### config.mk
export PLATFORM = asap7
export DESIGN_NAME = rand_word_arbiter_flat
export DESIGN_NICKNAME = d
export VERILOG_FILES = /design/src/rtl/rand_pkg.sv /design/src/rtl/rand_word_arbiter_if.sv /design/src/rtl/rr_arbiter.sv /design/src/rtl/rand_word_arbiter.sv /design/src/flat_wrapper.sv
export SDC_FILE = /design/constraint.sdc
export NUM_CORES = 1
export LEC_CHECK = 0
export ABC_AREA = 1
export BUFFER_PORTS_ARGS = -buffer_cell BUFx2_ASAP7_75t_R
export CAP_MARGIN = 0
export CORE_UTILIZATION = 40
export CORNER = WC
export DETAILED_ROUTE_END_ITERATION = 16
export PLACE_DENSITY = 0.68
export SKIP_CTS_REPAIR_TIMING = 1
export SLEW_MARGIN = 20
export SYNTH_ARGS = -nofsm -noshare
export SYNTH_HDL_FRONTEND = slang
export SYNTH_SLANG_ARGS = --single-unit
### constraint.sdc
# times in ps, capacitances in fF
create_clock -name i_clk -period 520 [get_ports i_clk]
set_input_delay 52 -clock i_clk [delete_from_list [all_inputs] [get_ports i_clk]]
set_output_delay 52 -clock i_clk [all_outputs]
set_load 0.5 [all_outputs]
### src/rtl/rand_pkg.sv
// rtl/rand_pkg.sv - shared types, constants and round-robin pick for rand_word_arbiter
package rand_pkg;

  typedef enum logic [1:0] {
    ST_WARMUP  = 2'd0,
    ST_IDLE    = 2'd1,
    ST_FILL    = 2'd2,
    ST_PRESENT = 2'd3
  } state_t;

  localparam int RAND_W  = 2;
  localparam int MAX_REQ = 32;
  localparam int IDX_W   = 5;

  // Scan from the highest offset down so the lowest offset from ptr wins.
  function automatic logic [MAX_REQ-1:0] rr_pick(input logic [MAX_REQ-1:0] req,
                                                 input logic [IDX_W-1:0]   ptr,
                                                 input logic [IDX_W:0]     n);
    logic [MAX_REQ-1:0] g;
    logic [IDX_W:0]     idx;
    g = '0;
    for (int k = MAX_REQ - 1; k >= 0; k--) begin
      idx = {1'b0, ptr} + k[IDX_W:0];
      if (idx >= n) idx = idx - n;
      if ((k[IDX_W:0] < n) && req[idx[IDX_W-1:0]]) begin
        g = '0;
        g[idx[IDX_W-1:0]] = 1'b1;
      end
    end
    return g;
  endfunction

endpackage

### src/rtl/rand_word_arbiter_if.sv
// rtl/rand_word_arbiter_if.sv - requester-side grant and word handshake bundle
interface rand_word_arbiter_if #(
  parameter int NUM_REQ = 4,
  parameter int WORD_W  = 8
);
  logic [NUM_REQ-1:0] req;
  logic [NUM_REQ-1:0] gnt;
  logic [WORD_W-1:0]  word;
  logic               valid;
  logic               ready;

  modport master (input req, input ready, output gnt, output word, output valid);
  modport slave  (output req, output ready, input gnt, input word, input valid);
endinterface

### src/rtl/rr_arbiter.sv
// rtl/rr_arbiter.sv - combinational round-robin pick producing one-hot grant and index
module rr_arbiter
  import rand_pkg::*;
#(
  parameter int NUM_REQ = 4,
  parameter int PTR_W   = $clog2(NUM_REQ)
) (
  input  logic [NUM_REQ-1:0] i_req,
  input  logic [PTR_W-1:0]   i_ptr,
  output logic [NUM_REQ-1:0] o_onehot,
  output logic [PTR_W-1:0]   o_idx,
  output logic               o_any
);

  localparam logic [IDX_W:0] N_REQ = (IDX_W + 1)'(NUM_REQ);

  logic [MAX_REQ-1:0] w_req_ext;
  logic [IDX_W-1:0]   w_ptr_ext;
  logic [MAX_REQ-1:0] w_pick;

  if (NUM_REQ < 2 || NUM_REQ > MAX_REQ) begin : g_bad_num_req
    $error("rr_arbiter: NUM_REQ must be in 2..MAX_REQ");
  end

  always_comb begin
    w_req_ext                = '0;
    w_req_ext[NUM_REQ-1:0]   = i_req;
    w_ptr_ext                = '0;
    w_ptr_ext[PTR_W-1:0]     = i_ptr;
    w_pick                   = rr_pick(w_req_ext, w_ptr_ext, N_REQ);
  end

  assign o_onehot = w_pick[NUM_REQ-1:0];
  assign o_any    = |w_pick;

  always_comb begin
    o_idx = '0;
    for (int i = 0; i < NUM_REQ; i++) begin
      if (o_onehot[i]) o_idx = PTR_W'(i);
    end
  end

endmodule

### src/rtl/rand_word_arbiter.sv
// rtl/rand_word_arbiter.sv - shares one randomizer between requesters, assembling a word per grant
module rand_word_arbiter
  import rand_pkg::*;
#(
  parameter int NUM_REQ = 4,
  parameter int RAND_W  = rand_pkg::RAND_W,
  parameter int WORD_W  = 8,
  parameter int WARMUP  = 16
) (
  input  logic               i_clk,
  input  logic               i_reset,
  output logic               o_rng_en,
  input  logic [RAND_W-1:0]  i_rng_r,
  output logic               o_busy,
  rand_word_arbiter_if.master bus
);

  localparam int FILL_CYC = WORD_W / RAND_W;
  localparam int FILL_W   = $clog2(FILL_CYC + 1);
  localparam int WARM_W   = $clog2(WARMUP + 1);
  localparam int PTR_W    = $clog2(NUM_REQ);

  if ((WORD_W % RAND_W) != 0) begin : g_bad_word_w
    $error("rand_word_arbiter: WORD_W must be a multiple of RAND_W");
  end
  if (WARMUP < 1) begin : g_bad_warmup
    $error("rand_word_arbiter: WARMUP must be at least 1");
  end

  state_t               r_state, w_state_n;
  logic [WARM_W-1:0]    r_warm_cnt, w_warm_cnt_n;
  logic [FILL_W-1:0]    r_fill_cnt, w_fill_cnt_n;
  logic [PTR_W-1:0]     r_ptr, w_ptr_n;
  logic [PTR_W-1:0]     r_idx, w_idx_n;
  logic [WORD_W-1:0]    r_shift, w_shift_n;
  logic [NUM_REQ-1:0]   r_gnt, w_gnt_n;
  logic [WORD_W-1:0]    r_word, w_word_n;
  logic                 r_valid, w_valid_n;
  logic                 r_rng_en, w_rng_en_n;
  logic                 r_busy, w_busy_n;

  logic [NUM_REQ-1:0]   w_pick_onehot;
  logic [PTR_W-1:0]     w_pick_idx;
  logic                 w_pick_any;
  logic                 w_grantee_req;
  logic                 w_warm_done;
  logic                 w_fill_done;
  logic                 w_release;

  rr_arbiter #(
    .NUM_REQ (NUM_REQ),
    .PTR_W   (PTR_W)
  ) u_rr (
    .i_req    (bus.req),
    .i_ptr    (r_ptr),
    .o_onehot (w_pick_onehot),
    .o_idx    (w_pick_idx),
    .o_any    (w_pick_any)
  );

  assign w_grantee_req = |(bus.req & r_gnt);
  assign w_warm_done   = (r_warm_cnt == WARM_W'(WARMUP));
  assign w_fill_done   = (r_fill_cnt == FILL_W'(FILL_CYC));
  // A withdrawn request releases the grant whether or not ready is also high.
  assign w_release     = !w_grantee_req || bus.ready;

  always_ff @(posedge i_clk or posedge i_reset) begin
    if (i_reset) r_state <= ST_WARMUP;
    else         r_state <= w_state_n;
  end

  always_comb begin
    w_state_n = r_state;
    case (r_state)
      ST_WARMUP:  if (w_warm_done) w_state_n = ST_IDLE;
      ST_IDLE:    if (w_pick_any)  w_state_n = ST_FILL;
      ST_FILL:    if (w_fill_done) w_state_n = ST_PRESENT;
      ST_PRESENT: if (w_release)   w_state_n = ST_IDLE;
      default:                     w_state_n = ST_WARMUP;
    endcase
  end

  always_comb begin
    w_warm_cnt_n = r_warm_cnt;
    w_fill_cnt_n = r_fill_cnt;
    w_ptr_n      = r_ptr;
    w_idx_n      = r_idx;
    w_shift_n    = r_shift;
    w_gnt_n      = r_gnt;
    w_word_n     = r_word;
    w_valid_n    = r_valid;
    w_rng_en_n   = 1'b0;
    w_busy_n     = (w_state_n != ST_IDLE);
    case (r_state)
      ST_WARMUP: begin
        if (!w_warm_done) begin
          w_warm_cnt_n = r_warm_cnt + 1'b1;
          w_rng_en_n   = 1'b1;
        end
      end
      ST_IDLE: begin
        if (w_pick_any) begin
          w_gnt_n      = w_pick_onehot;
          w_idx_n      = w_pick_idx;
          w_fill_cnt_n = '0;
          w_rng_en_n   = 1'b1;
        end
      end
      ST_FILL: begin
        if (w_fill_done) begin
          w_word_n  = r_shift;
          w_valid_n = 1'b1;
        end else begin
          // Truncating the concatenation drops the oldest sample's slot, so sample 0 lands in the MSBs.
          w_shift_n    = WORD_W'({r_shift, i_rng_r});
          w_fill_cnt_n = r_fill_cnt + 1'b1;
          w_rng_en_n   = (r_fill_cnt != FILL_W'(FILL_CYC - 1));
        end
      end
      ST_PRESENT: begin
        if (w_release) begin
          w_valid_n = 1'b0;
          w_gnt_n   = '0;
          w_ptr_n   = (r_idx == PTR_W'(NUM_REQ - 1)) ? '0 : r_idx + 1'b1;
        end
      end
      default: ;
    endcase
  end

  always_ff @(posedge i_clk or posedge i_reset) begin
    if (i_reset) begin
      r_warm_cnt <= '0;
      r_fill_cnt <= '0;
      r_ptr      <= '0;
      r_idx      <= '0;
      r_shift    <= '0;
      r_gnt      <= '0;
      r_word     <= '0;
      r_valid    <= 1'b0;
      r_rng_en   <= 1'b0;
      r_busy     <= 1'b1;
    end else begin
      r_warm_cnt <= w_warm_cnt_n;
      r_fill_cnt <= w_fill_cnt_n;
      r_ptr      <= w_ptr_n;
      r_idx      <= w_idx_n;
      r_shift    <= w_shift_n;
      r_gnt      <= w_gnt_n;
      r_word     <= w_word_n;
      r_valid    <= w_valid_n;
      r_rng_en   <= w_rng_en_n;
      r_busy     <= w_busy_n;
    end
  end

  assign o_rng_en  = r_rng_en;
  assign o_busy    = r_busy;
  assign bus.gnt   = r_gnt;
  assign bus.word  = r_word;
  assign bus.valid = r_valid;

endmodule

### src/flat_wrapper.sv
// flat-port wrapper written by rule: the top's interface ports become plain ports
module rand_word_arbiter_flat import rand_pkg::*;
#(
  parameter int NUM_REQ = 4,
  parameter int RAND_W  = rand_pkg::RAND_W,
  parameter int WORD_W  = 8,
  parameter int WARMUP  = 16
)
  (i_clk, i_reset, o_rng_en, i_rng_r, o_busy, bus_req, bus_ready, bus_gnt, bus_word, bus_valid);
  rand_word_arbiter_if #(.NUM_REQ(NUM_REQ), .WORD_W(WORD_W)) bus_i ();
  input  logic i_clk;
  input  logic i_reset;
  output logic o_rng_en;
  input  logic [RAND_W-1:0] i_rng_r;
  output logic o_busy;
  input wire logic [$bits(bus_i.req)-1:0] bus_req;
  input wire logic [$bits(bus_i.ready)-1:0] bus_ready;
  output wire logic [$bits(bus_i.gnt)-1:0] bus_gnt;
  output wire logic [$bits(bus_i.word)-1:0] bus_word;
  output wire logic [$bits(bus_i.valid)-1:0] bus_valid;
  assign bus_i.req = bus_req;
  assign bus_i.ready = bus_ready;
  assign bus_gnt = bus_i.gnt;
  assign bus_word = bus_i.word;
  assign bus_valid = bus_i.valid;
  rand_word_arbiter #(.NUM_REQ(NUM_REQ), .RAND_W(RAND_W), .WORD_W(WORD_W), .WARMUP(WARMUP)) u_core (.i_clk(i_clk), .i_reset(i_reset), .o_rng_en(o_rng_en), .i_rng_r(i_rng_r), .o_busy(o_busy), .bus(bus_i));
endmodule
== Yosys cells after proc, flatten, opt, wreduce, memory -nomap -nowiden ==
Index checks and enable logic that the tools add are counted.

* Bits in registers: 37
* Latch bits: 0
* Bits in writable memories: 0
* Memory bits (read-only): 0
* Input port bits: 9
* Output and inout bits: 15
* Logic and storage cells: 114
* Memories kept: 0

* Add/subtract/negate cells: 10
* Multipliers: 0
* Div/mod/pow operators: 0
* $lt $le $gt $ge: 12
* Equal/unequal tests: 12
* Shift-type cells: 0
* Multiplexer cells: 46
* Bitwise logic cells: 3
* Reductions and logical operators: 20

{| class="wikitable"
|+ Operators by type and width
! cell !! count
|-
| two-way mux 32 bit || 4
|-
| OR reduction 32 bit || 1
|-
| less-than comparator 5 x 6 -> 1 bit (second input constant) || 4
|-
| binary-select mux 1 bit (select 5 bit) || 4
|-
| demux 1 bit (select 5 bit) || 4
|-
| greater-or-equal comparator 5 x 1 -> 1 bit (second input constant) || 4
|-
| two-way mux 5 bit || 4
|-
| two-way mux 1 bit || 14
|-
| two-way mux 2 bit || 7
|-
| subtractor 3 x 3 -> 4 bit (second input constant) || 3
|-
| AND reduction 2 bit || 5
|-
| greater-or-equal comparator 3 bit (second input constant) || 3
|-
| AND reduction 3 bit || 3
|-
| two-way mux 4 bit || 2
|-
| case mux 2 bit (4 select lines) || 1
|-
| case mux 4 bit (2 select lines) || 1
|-
| adder 2 x 2 -> 3 bit (second input constant) || 2
|-
| == test 2 bit (second input constant) || 3
|-
| two-way mux 3 bit || 2
|-
| inequality test 2 x 1 -> 1 bit (second input constant) || 3
|-
| case mux 3 bit (2 select lines) || 1
|-
| nonzero test 2 bit || 3
|-
| adder 5 x 1 -> 5 bit (second input constant) || 1
|-
| == test 5 bit (second input constant) || 1
|-
| other kinds (18) || 23
|}

== Depth between registers and ports, before layout ==
Gate-level depths: netlist (run 1).

* Word-level depth: 15
* Depth in mapped cells: 13
* Mapped depth without buffers: 12

== Hierarchy ==
A second synthesis (run 1) with hierarchy kept.

* Cells, all modules: 249
* Area, all modules: 33.855 sq um

{| class="wikitable"
|+ By module, submodules not included
! module !! instances !! cells an instance !! area an instance (sq um) !! sequential area each (sq um)
|-
| rand_word_arbiter || 1 || 192 || 27.935 || 14.026
|-
| rr_arbiter || 1 || 57 || 5.919 || 0.000
|}

== Worst setup path before layout (run 1) ==
No wires, ideal clock.

* Kind: register to register
* Start point: reg u_core.r_ptr[0]
* End point: reg u_core.r_busy (netlist: u_core.o_busy)
* Setup time: 39.0 ps
* Arrival: 499.4 ps
* Required time: 481.0 ps
* Path slack: -18.4 ps
* Stages on the path, launching flop included: 12
* Path buffers: 1
* Period minus slack after synthesis: 538.4 ps
* Cell sequence: DFFASRHQNx1 -> BUFx12f -> AND2x6 -> NAND2x1 -> NAND2x1 -> OAI21x1 -> INVx2 -> OAI21x1 -> NOR2x1 -> AOI21x1 -> NAND2x2 -> NAND3x2

* Longest elaborated chain between the ends: 15
* Elaborated cells on any way between the ends: 51
* Classes of those cells: 7 x add/sub; 12 x order compare; 1 x eq/ne; 26 x mux; 5 x reduce/logical

{| class="wikitable"
|+ RTL lines
! element !! line !! text
|-
| start, declared || rand_word_arbiter.sv:33 || <nowiki>logic [PTR_W-1:0] r_ptr, w_ptr_n;</nowiki>
|-
| start signal, assigned || rand_word_arbiter.sv:146 || <nowiki>r_ptr <= w_ptr_n;</nowiki>
|-
| adder 2 x 2 -> 3 bit || rand_pkg.sv:23 || <nowiki>idx = {1'b0, ptr} + k[IDX_W:0];</nowiki>
|-
| subtractor 3 x 3 -> 4 bit / greater-or-equal comparator 3 bit (equally long branches) || rand_pkg.sv:24 || <nowiki>if (idx >= n) idx = idx - n;</nowiki>
|-
| two-way mux 5 bit || rand_pkg.sv:24 ||
|-
| less-than comparator 5 x 6 -> 1 bit (implied by the code) / greater-or-equal comparator 5 x 1 -> 1 bit (equally long branches) || rand_pkg.sv:27 || <nowiki>g[idx[IDX_W-1:0]] = 1'b1;</nowiki>
|-
| logical AND 1 bit (implied by the code) || rand_pkg.sv:27 ||
|-
| two-way mux 1 bit (implied by the code) || rand_pkg.sv:27 ||
|-
| demux 1 bit (select 5 bit) || rand_pkg.sv:27 ||
|-
| two-way mux 32 bit (3 in series) || rand_pkg.sv:25 || <nowiki>if ((k[IDX_W:0] < n) && req[idx[IDX_W-1:0]]) begin</nowiki>
|-
| two-way mux 32 bit (*) || rand_pkg.sv:25 ||
|-
| OR reduction 32 bit (*) || rr_arbiter.sv:34 || <nowiki>assign o_any = |w_pick;</nowiki>
|-
| two-way mux 2 bit (*) || rand_word_arbiter.sv:76 || <nowiki>ST_IDLE: if (w_pick_any) w_state_n = ST_FILL;</nowiki>
|-
| case mux 2 bit (4 select lines) (*) || rand_word_arbiter.sv:74 || <nowiki>case (r_state)</nowiki>
|-
| inequality test 2 x 1 -> 1 bit (*) || rand_word_arbiter.sv:93 || <nowiki>w_busy_n = (w_state_n != ST_IDLE);</nowiki>
|-
| via u_core.w_busy_n || rand_word_arbiter.sv:40 || <nowiki>logic r_busy, w_busy_n;</nowiki>
|-
| end signal, assigned || rand_word_arbiter.sv:153 || <nowiki>r_busy <= w_busy_n;</nowiki>
|-
| end, declared || rand_word_arbiter.sv:40 ||
|}

The timed path passes the listed nets; every way through them passes the cells marked *. The select of a mux whose other input is x is not followed.
A chain may end at the register's enable or synchronous reset.

== Final worst setup path (run 1) ==
* Start point: reg u_core.r_ptr[0]
* End point: reg u_core.r_rng_en (netlist: u_core.o_rng_en)

* Longest elaborated chain between the ends: 14
* Elaborated cells on any way between the ends: 50
* Classes of those cells: 7 x add/sub; 12 x order compare; 26 x mux; 5 x reduce/logical

{| class="wikitable"
|+ RTL lines
! element !! line !! text
|-
| adder 2 x 2 -> 3 bit || rand_pkg.sv:23 ||
|-
| subtractor 3 x 3 -> 4 bit / greater-or-equal comparator 3 bit (equally long branches) || rand_pkg.sv:24 ||
|-
| two-way mux 5 bit || rand_pkg.sv:24 ||
|-
| less-than comparator 5 x 6 -> 1 bit (implied by the code) / greater-or-equal comparator 5 x 1 -> 1 bit (equally long branches) || rand_pkg.sv:27 ||
|-
| logical AND 1 bit (implied by the code) || rand_pkg.sv:27 ||
|-
| two-way mux 1 bit (implied by the code) || rand_pkg.sv:27 ||
|-
| demux 1 bit (select 5 bit) || rand_pkg.sv:27 ||
|-
| two-way mux 32 bit (3 in series) || rand_pkg.sv:25 ||
|-
| two-way mux 32 bit (*) || rand_pkg.sv:25 ||
|-
| OR reduction 32 bit (*) || rr_arbiter.sv:34 ||
|-
| two-way mux 1 bit (*) || rand_word_arbiter.sv:102 || <nowiki>if (w_pick_any) begin</nowiki>
|-
| case mux 1 bit (3 select lines) (*) || rand_word_arbiter.sv:94 || <nowiki>case (r_state)</nowiki>
|-
| via u_core.w_rng_en_n || rand_word_arbiter.sv:39 || <nowiki>logic r_rng_en, w_rng_en_n;</nowiki>
|-
| end signal, assigned || rand_word_arbiter.sv:152 || <nowiki>r_rng_en <= w_rng_en_n;</nowiki>
|-
| end, declared || rand_word_arbiter.sv:39 ||
|}

Marks and branches as above.

==> flow_summary.ini, run 1 <==
[global_routing]
grt_pass1_vias = 2374
grt_max_degree = 29
grt_pass1_wl_um = 1040
grt_overflow = 0
grtUsageTotal_pct = 5.80

[clock_tree]
clk_latency_ps = 82
clk_path_buf_depth = 2
cts_buffers = 5
path_clk_slew_ps = 59
cts_tree = built
clock-sinks = 37
cts_root_buf = BUFx2
htreeDepth = 2

[routing]
num_vias = 2441
wire_per_inst_um = 1.40
viasPerCell = 5.62
routed_wl_um = 609
firstDrtPassIters = 3
drtIter0Drc = 42
ant_nets = 0
drc = 0

[placed_design]
dp_slack_ps = -7.76
dpl_cell_area_sq_um = 42.7
placed_cells = 422
hpwl_um = 484
finalWeightedCongestion = 0.549
port_buffers = 23

[pwr]
powerDensity_nw_per_um2 = 11000
ir_drop_uv = 2570
totalPowerFinal_mw = 0.483
leakagePower_nw = 408

[sta]
fin_ws_ps = -8.14
hold_violations = 0
rsz0062_at_grt = yes
setup-tns-final_ps = -11.2
setup_viol = 4
fin_skew_ps = 10.1
fmax_mhz = 1890
worst_pin_slew_ps = 186
period_minus_slack_ps = 528
slew_violations = 0
max-slew-margin-rel_pct = 41.7
fin_crit_sh_pct = 102

[die]
die_x_um = 11.5
num_rows = 34
core_area_sq_um = 86.8
fp.dieH_um = 11.5
die_area_sq_um = 132
initial_core_util_pct = 41.6
ios = 24

[finish]
layout_commonest_cell = BUFx2
fill_cells = 466
final_cell_mix = BUFx2, INVx1, NOR2x1
post_route_cells_drive_above_1_share_pct = 27.0
areaGrowthSynthToFinish_pct = 21.9
instances_no_fill = 434
fin_nets = 374
final_area_sq_um = 44.0
antenna_cells = 0

[synthesis]
synth.cell_area_sq_um = 36.1
ys_types = 32
yosysTopAreaCell = DFFASRHQNx1
synth_warnings = 1
ys_seq_area_share_pct = 38.9
synthTopCellsByArea = DFFASRHQNx1, NOR2x1, OAI21x1, NAND2x1, INVx1
yosys_register_bits = 37
synth.avg_cell_area_sq_um = 0.130
synth_top_area_share_pct = 38.9
syn_inst = 277

[job]
cap_violations = 0

[setup_path]
crit_fanout = 20
crit_type = flip-flop to flip-flop
cp.arrival_ps = 580
endpoint_kind = flip-flop
critPathRequiredTime_ps = 572
cp-start-kind = flip-flop

[hold_path]
hp-class = primary input to async pin

[status]
outcome = finished with violations
failed_checks = setup timing
per-stage QoR:
| stage | util (%) | hold WS, ps |
|---|---|---|
| after floorplan | - | 62.6 |
| after global placement | 49.3 | 83.0 |
| after detailed placement | 49.3 | 84.0 |
| after CTS | 50.0 | -12.2 |
| after global routing | 50.7 | 9.10 |
| final | 50.7 | 5.79 |
critical path: stages (launching register included):
cell and delay (ps):
DFFASRHQNx1 103, BUFx10 56, XNOR2x1 47, OAI21x1 53, NAND2x2 35, OAI21x1 20, OAI21x1 27, NOR2x1 23
AOI21x1 37, BUFx6f 39, NAND2x2 25, NAND3x1 29
path summary, 6_finish.rpt:
check / slack, ps / endpoint / depth (start not counted) / startpoint
worst max-delay path: -8 / u_core.o_rng_en / 11 / u_core.r_ptr[0]
worst min-delay path: 6 / u_core.bus.gnt[3] / 2 / i_reset
worst max register to register: -8 / u_core.o_rng_en / 11 / u_core.r_ptr[0]
worst min register to register: 81 / u_core.bus.gnt[3] / 1 / u_core.bus.gnt[3]
max in group asynchronous: 372 / u_core.r_ptr[0] / 3 / i_reset
min in group i_clk: 16 / u_core.r_shift[1] / 3 / i_rng_r[1]
where the power goes:
group          switching, mW  leakage [nW]  total (mW)  internal (mW)
Combinational          0.180           317       0.325          0.145
Clock                 0.0238          8.96      0.0340         0.0102
Sequential            0.0206          82.1       0.124          0.103
synthesized netlist by cell type (all sizes together):
| cell type | n |
|---|---|
| OA211 | 2 |
| NAND3 | 6 |
| DFFASRHQN | 37 |
| AO21 | 21 |
| AND3 | 5 |
| OR5 | 1 |
| NOR2 | 43 |
| NAND2 | 35 |
| AOI211 | 1 |
| AO22 | 2 |
| AOI21 | 12 |
| OA21 | 6 |
| OR3 | 5 |
| XOR2 | 5 |
| XNOR2 | 1 |
| OR4 | 1 |
| OAI21 | 26 |
| BUF | 7 |
| AND2 | 9 |
| TIEHI | 1 |
| INV | 51 |
final cells by class:
type / instances / area, sq um / share of cell area [%]
clock inverters: 3 / 0.262 / 0.597
multi-input cells: 181 / 19.2 / 43.7
well taps: 68 / 1.98 / 4.51
tie cells: 37 / 1.62 / 3.68
repair buffers: 52 / 4.08 / 9.29
clock buffers: 5 / 0.365 / 0.829
inverters: 51 / 2.39 / 5.44
flip-flops and latches: 37 / 14.0 / 31.9
sequential cells by signal, indices dropped and copies added, names as in the netlist:
| name | cells |
|---|---|
| u_core.r_ptr | 2 |
| u_core.r_fill_cnt | 3 |
| u_core.r_warm_cnt | 5 |
| u_core.r_shift | 8 |
| u_core.bus.word | 8 |
| u_core.bus.gnt | 4 |
| u_core.o_rng_en | 1 |
| u_core.r_idx | 2 |
| u_core.bus.valid | 1 |
| u_core.o_busy | 1 |
| u_core.r_state | 2 |
kinds of logic (layout without fill, tap and decap cells):
kind of cell / Yosys count / after routing / share of synthesized area, %
simple gates: 105 / 105 / 28.2
compound gates: 70 / 70 / 20.9
buf+inv: 58 / 111 / 9.14
flops: 37 / 37 / 38.9
xor+xnor: 6 / 6 / 2.71
other cells: 1 / 37 / 0.121
metal layers:
| layer | wire, um | track usage, % |
|---|---|---|
| M7 | 0 | 0 |
| M6 | 0 | 0 |
| M5 | 20 | 1.73 |
| M4 | 35 | 1.52 |
| M3 | 298 | 11.5 |
| M2 | 254 | 13.7 |
Note: power is estimated with default switching activity, not from simulation.
==> run 2, diff against run 1 <==
- SYNTH_HIERARCHICAL: not set -> 1
- SYNTH_MINIMUM_KEEP_SIZE: not set -> 0
==> run 2 against run 1 <==
Effect of this change:
- the flow still finishes with violations (setup timing)
- critical path depth grew 2
- hold slack gained 12 ps
- clock-buffer cell count grew 1
- setup slack lost 1.1 ps
- via count shrank 9.5%
- synthesized area shrank 6.1%
- wire length shrank 13%
- utilization shrank 0.13 points
- sequential cell count is the same
- non-clock buffer count grew 2
- global-route usage shrank 0.22 points
- die area shrank 5.1%
- largest power group unchanged
==> flow_summary.ini, run 2 <==
[status]
outcome = finished with violations
failed_checks = setup timing

[sta]
fin_skew_ps = 8.53
worst_pin_slew_ps = 152
period_minus_slack_ps = 529
fin_ws_ps = -9.23
holdWs_ps = 18.1
setup_viol = 9
slew_violations = 0
max-slew-margin-rel_pct = 52.6
rsz0062_at_grt = yes
fin_crit_sh_pct = 102
hold_violations = 0
setup-tns-final_ps = -43.7
fmax_mhz = 1890

[pwr]
intPower_mw = 0.233
p_sw_share_pct = 43.9
leakagePower_nw = 394
totalPowerFinal_mw = 0.417
p_seq_share_pct = 31.5
p_switching_mw = 0.183
p_comb_share_pct = 59.5
powerDensity_nw_per_um2 = 10100
pwr-share-clk_pct = 9.0
ir_drop_uv = 2570

[routing]
viasPerCell = 5.43
wire_per_inst_um = 1.30
drtIter0Drc = 29
firstDrtPassIters = 2
num_vias = 2208
routed_wl_um = 530
drc = 0
ant_nets = 0

[synthesis]
synth.avg_cell_area_sq_um = 0.136
synth_top_area_share_pct = 41.4
synth_warnings = 34
ys_seq_area_share_pct = 41.4
asyncSetResetFlopFracSynth_pct = 100
yosys_register_bits = 37
ys_types = 35
synth-main-ff-cell = DFFASRHQNx1
synthTopCellsByArea = DFFASRHQNx1, OAI21x1, NOR2x1, INVx1, AO21x1
synthMostInstantiatedCell = INVx1
yosysTopAreaCell = DFFASRHQNx1
synth_common_cells = INVx1, DFFASRHQNx1, NOR2x1, OAI21x1, AO21x1
synth.cell_area_sq_um = 33.9
syn_inst = 249

[finish]
fin_nets = 349
final_cell_mix = BUFx2, INVx1, DFFASRHQNx1, TIEHIx1, NOR2x1
layout_commonest_cell = BUFx2
areaGrowthSynthToFinish_pct = 21.4
fill_cells = 452
instances_no_fill = 407
final_area_sq_um = 41.1
antenna_cells = 0
final_util_pct = 50.5
post_route_cells_drive_above_1_share_pct = 32.0

[clock_tree]
cts_tree = built
clock-sinks = 37
path_clk_slew_ps = 54
cts_buffers = 5
htreeDepth = 2
cts_root_buf = BUFx2
clk_latency_ps = 79
clk_path_buf_depth = 2

[setup_path]
endpoint_kind = flip-flop
critPathRequiredTime_ps = 597
r2r_cells = 13
timing.rr.end = u_core/r_idx[1]
timing.rr.start = u_core/r_ptr[0]
cp.arrival_ps = 606
crit_fanout = 7
reg2reg_slack_ps = -9
cp-start-kind = flip-flop
crit_type = flip-flop to flip-flop

[die]
ios = 24
core_area_sq_um = 81.3
initial_core_util_pct = 41.6
fp.dieH_um = 11.2
die_x_um = 11.2
die_area_sq_um = 125
num_rows = 33

[hold_path]
holdPathEnd = u_core/r_ptr[1]
hp-start = bus_ready
hold_depth = 4
hp-class = primary input to flip-flop

[placed_design]
finalWeightedCongestion = 0.527
placed_cells = 394
dp_slack_ps = -23.4
dpl_cell_area_sq_um = 39.8
port_buffers = 23
hpwl_um = 427

[global_routing]
grtUsageTotal_pct = 5.58
grt_pass1_vias = 2197
grt_pass1_wl_um = 921
grt_overflow = 0
grt_max_degree = 24

[job]
cap_violations = 0
==> run 2: cell count changes after synthesis, moves of 3 or more <==
| cell | change |
|---|---|
| INVx1 | +3 |
| NAND3x1 | -4 |
| NOR2x2 | +5 |
| AND4x2 | +5 |
| OA21x2 | -5 |
| AOI21x1 | -5 |
| NOR2x1 | -7 |
| NAND2x1 | -21 |
==> run 2: per-layer routing <==
metal  routed length, um  vias to the layer above  GRT usage (%)
M2                   222                     1204           12.6
M1                     -                      918              -
M5                    10                        0           1.05
M6                     0                        0              0
M4                    36                       15           1.69
M3                   261                       71           11.7
M7                     0                        -              0
==> run 2: worst max-delay path by stage <==
stage          cells past startpoint            start  slack, ps                   end
3_5_place_dp                      13  u_core/r_ptr[1]        -23     u_core/bus.gnt[3]
2_1_floorplan                     13  u_core/r_ptr[1]        0.5  u_core/r_fill_cnt[2]
3_3_place_gp                      13  u_core/r_ptr[1]        -20     u_core/bus.gnt[3]
6_report                          13  u_core/r_ptr[0]         -9       u_core/r_idx[1]
4_1_cts                           12  u_core/r_ptr[1]        -29  u_core/r_fill_cnt[2]
5_1_grt                           12  u_core/r_ptr[0]        -25  u_core/r_fill_cnt[2]
==> run 2: layout make-up <==
| cell class | instances | area (sq um) | area share [%] |
|---|---|---|---|
| clock buffers | 6 | 0.569 | 1.38 |
| clock inverters | 2 | 0.146 | 0.355 |
| inverters | 56 | 2.77 | 6.74 |
| multi-input cells | 148 | 16.0 | 38.8 |
| flip-flops and latches | 37 | 14.0 | 34.1 |
| well taps | 66 | 1.92 | 4.68 |
| tie cells | 37 | 1.62 | 3.94 |
| repair buffers | 54 | 4.02 | 9.79 |
| repair inverters | 1 | 0.0583 | 0.142 |
==> run 2: logic make-up after synthesis <==
kind of cell	Yosys count	synth area share [%]
xor gates and xnor gates	4	1.89
other	1	0.129
AOI/OAI and AO/OA	62	20.2
and+or+nand+nor	82	24.8
buffers and inverters	63	11.6
DFF	37	41.4
==> run 2: worst max-delay path: stages (launching register included) <==
cell and delay, ps:
DFFASRHQNx1 121, INVx3 41, AND2x2 41, NOR2x1 22, NAND2x2 27, NAND2x2 23
AND2x4 34, OAI21x1 28, NOR2x2 27, NAND2x2 25, AND3x4 53, BUFx3 34
NOR2x1 14, AO21x1 35
==> run 2: power by group through the flow <==
stage	registers, mW	clock network, mW	logic, mW
5_1_grt	0.134	0.0401	0.264
4_1_cts	0.131	0.0380	0.247
6_report	0.131	0.0373	0.248
3_5_place_dp	0.133	0	0.246
3_3_place_gp	0.132	0	0.244
2_1_floorplan	0.126	0	0.211
==> run 3, diff against run 2 <==
- PLACE_DENSITY: 0.68 -> 0.58
- SLEW_MARGIN: 20 -> 15
==> run 3 against run 2 <==
Effect of this change:
- the run still ends with setup timing unresolved
- final cell count increased by 1.2%
- non-clock buffer count is 6 higher
- die area is the same
- register-to-register slack worse by 3 ps
- combinational power rose by 7%
- global-route usage barely moved
- sequential share of layout area decreased by 0.72 points
- setup slack lost 2.9 ps
- total power grew 2.8%
- critical endpoint is now u_core/bus.gnt[3]
==> flow_summary.ini, run 3 (same netlist as run 2, synthesis figures left out) <==
[clock_tree]
cts_tree = built
htreeDepth = 2
clock-sinks = 37
cts_buffers = 5
clk_latency_ps = 81
cts_root_buf = BUFx2
clk_path_buf_depth = 2
path_clk_slew_ps = 60

[status]
failed_checks = setup timing
outcome = finished with violations

[setup_path]
cp.arrival_ps = 582
endpoint_kind = flip-flop
crit_type = flip-flop to flip-flop
worstPathCellList = INVx2 -> BUFx12f -> AND2x4 -> NOR2x2 -> NAND2x2 -> NAND2x2 -> AND2x4 -> OAI21x1 -> NOR2x2 -> NAND2x2 -> BUFx2 -> AND4x2 -> INVx1 -> OAI21x1
critPathMaxStageDelay_ps = 104
worst-path-buf-inv = 4
cp_slowest_cell = DFFASRHQNx1
cp-start-kind = flip-flop
critPathTopFamily = simple AND/OR/NAND/NOR gates
crit_fanout = 8
critPathRequiredTime_ps = 570
cpMostUsedCell = NAND2x2

[routing]
routed_wl_um = 542
viasPerCell = 5.45
drtIter0Drc = 26
firstDrtPassIters = 3
wire_per_inst_um = 1.32
num_vias = 2245
ant_nets = 0
drc = 0

[global_routing]
grt_max_degree = 20
grtUsageTotal_pct = 5.58
grt_pass1_wl_um = 917
grt_pass1_vias = 2137
grt_overflow = 0

[sta]
setup_viol = 8
fmax_mhz = 1880
slew_violations = 0
period_minus_slack_ps = 532
max-slew-margin-rel_pct = 54.5
hold_violations = 0
rsz0062_at_grt = yes
fin_skew_ps = 8.74
fin_crit_sh_pct = 102
fin_ws_ps = -12.1
worst_pin_slew_ps = 146

[placed_design]
port_buffers = 23
finalWeightedCongestion = 0.497
hpwl_um = 413
dp_slack_ps = -24.7

[finish]
antenna_cells = 0
layout_commonest_cell = BUFx2
final_util_pct = 51.6
areaGrowthSynthToFinish_pct = 24.0
fin_nets = 354
post_route_cells_drive_above_1_share_pct = 34.4
final_cell_mix = BUFx2, INVx1, DFFASRHQNx1, TIEHIx1, NOR2x1

[job]
cap_violations = 0

[die]
core_area_sq_um = 81.3
die_x_um = 11.2
initial_core_util_pct = 41.6
die_area_sq_um = 125
fp.dieH_um = 11.2
ios = 24
num_rows = 33

[pwr]
leakagePower_nw = 412
ir_drop_uv = 2400
powerDensity_nw_per_um2 = 10200

[hold_path]
hp-class = primary input to flip-flop
-- run 3: changes by cell type in the layout (fill, tap and decap cells not counted), moves of 2 or more --
cell    change
NOR2x1      -3
NOR2x2      +3
AND2x4      +2
BUFx2       +4
AND2x2      -2
INVx3       -2
-- run 3: final timing paths --
path / depth (start not counted) / to / slack, ps / start
setup / recovery: 14 / u_core/bus.gnt[3] / -12 / u_core/r_ptr[0]
hold reg to reg: 1 / u_core/bus.valid / 81 / u_core/bus.valid
max in group asynchronous: 4 / u_core/r_state[0] / 354 / i_reset
hold / removal: 4 / u_core/r_ptr[0] / 11 / bus_ready
min in group asynchronous: 3 / u_core/r_ptr[0] / 16 / i_reset
setup reg to reg: 14 / u_core/bus.gnt[3] / -12 / u_core/r_ptr[0]
-- run 3: power by group --
part	switching, mW	internal, mW	leakage, nW	total [mW]
sequential	0.0254	0.104	82.3	0.129
combinational	0.140	0.124	321	0.265
clock	0.0239	0.0103	8.96	0.0342
total	0.189	0.239	412	0.428
-- run 3: routing by layer --
metal	up-vias	routed length (um)	global-route usage, %
M4	18	26	1.49
M1	928	-	-
M6	0	0	0
M7	-	0	0
M5	0	11	1.31
M3	76	270	11.4
M2	1223	233	12.9
-- run 3: through the flow --
stage / instances / total power [mW] / hold slack [ps] / setup TNS [ps] / instance area (sq um)
4_1_cts: 400 / 0.409 / -12.5 / -298 / 40.3
3_5_place_dp: 392 / 0.374 / 84.1 / -202 / 39.7
2_1_floorplan: 285 / 0.337 / 62.6 / 0 / 35.5
5_1_grt: 412 / 0.449 / 3.75 / -300 / 42.0
3_3_place_gp: 392 / 0.373 / 83.1 / -142 / 39.7
6_report: 412 / 0.428 / 11.5 / -51.1 / 42.0
-- run 3: worst register-to-register path, stage by stage (launching register included) --
cell and delay (ps):
DFFASRHQNx1 104, INVx2 28, BUFx12f 35, AND2x4 35, NOR2x2 18, NAND2x2 24, NAND2x2 23, AND2x4 35
OAI21x1 29, NOR2x2 27, NAND2x2 27, BUFx2 36, AND4x2 51, INVx1 17, OAI21x1 12
-- run 3: layout make-up --
type,count,area (sq um)
fillers,459,39.3
multi-input cells,148,16.3
flip-flops and latches,37,14.0
repair buffers,60,4.69
inverters,56,2.78
well taps,66,1.92
tie cells,37,1.62
clock buffers,5,0.365
clock inverters,3,0.262
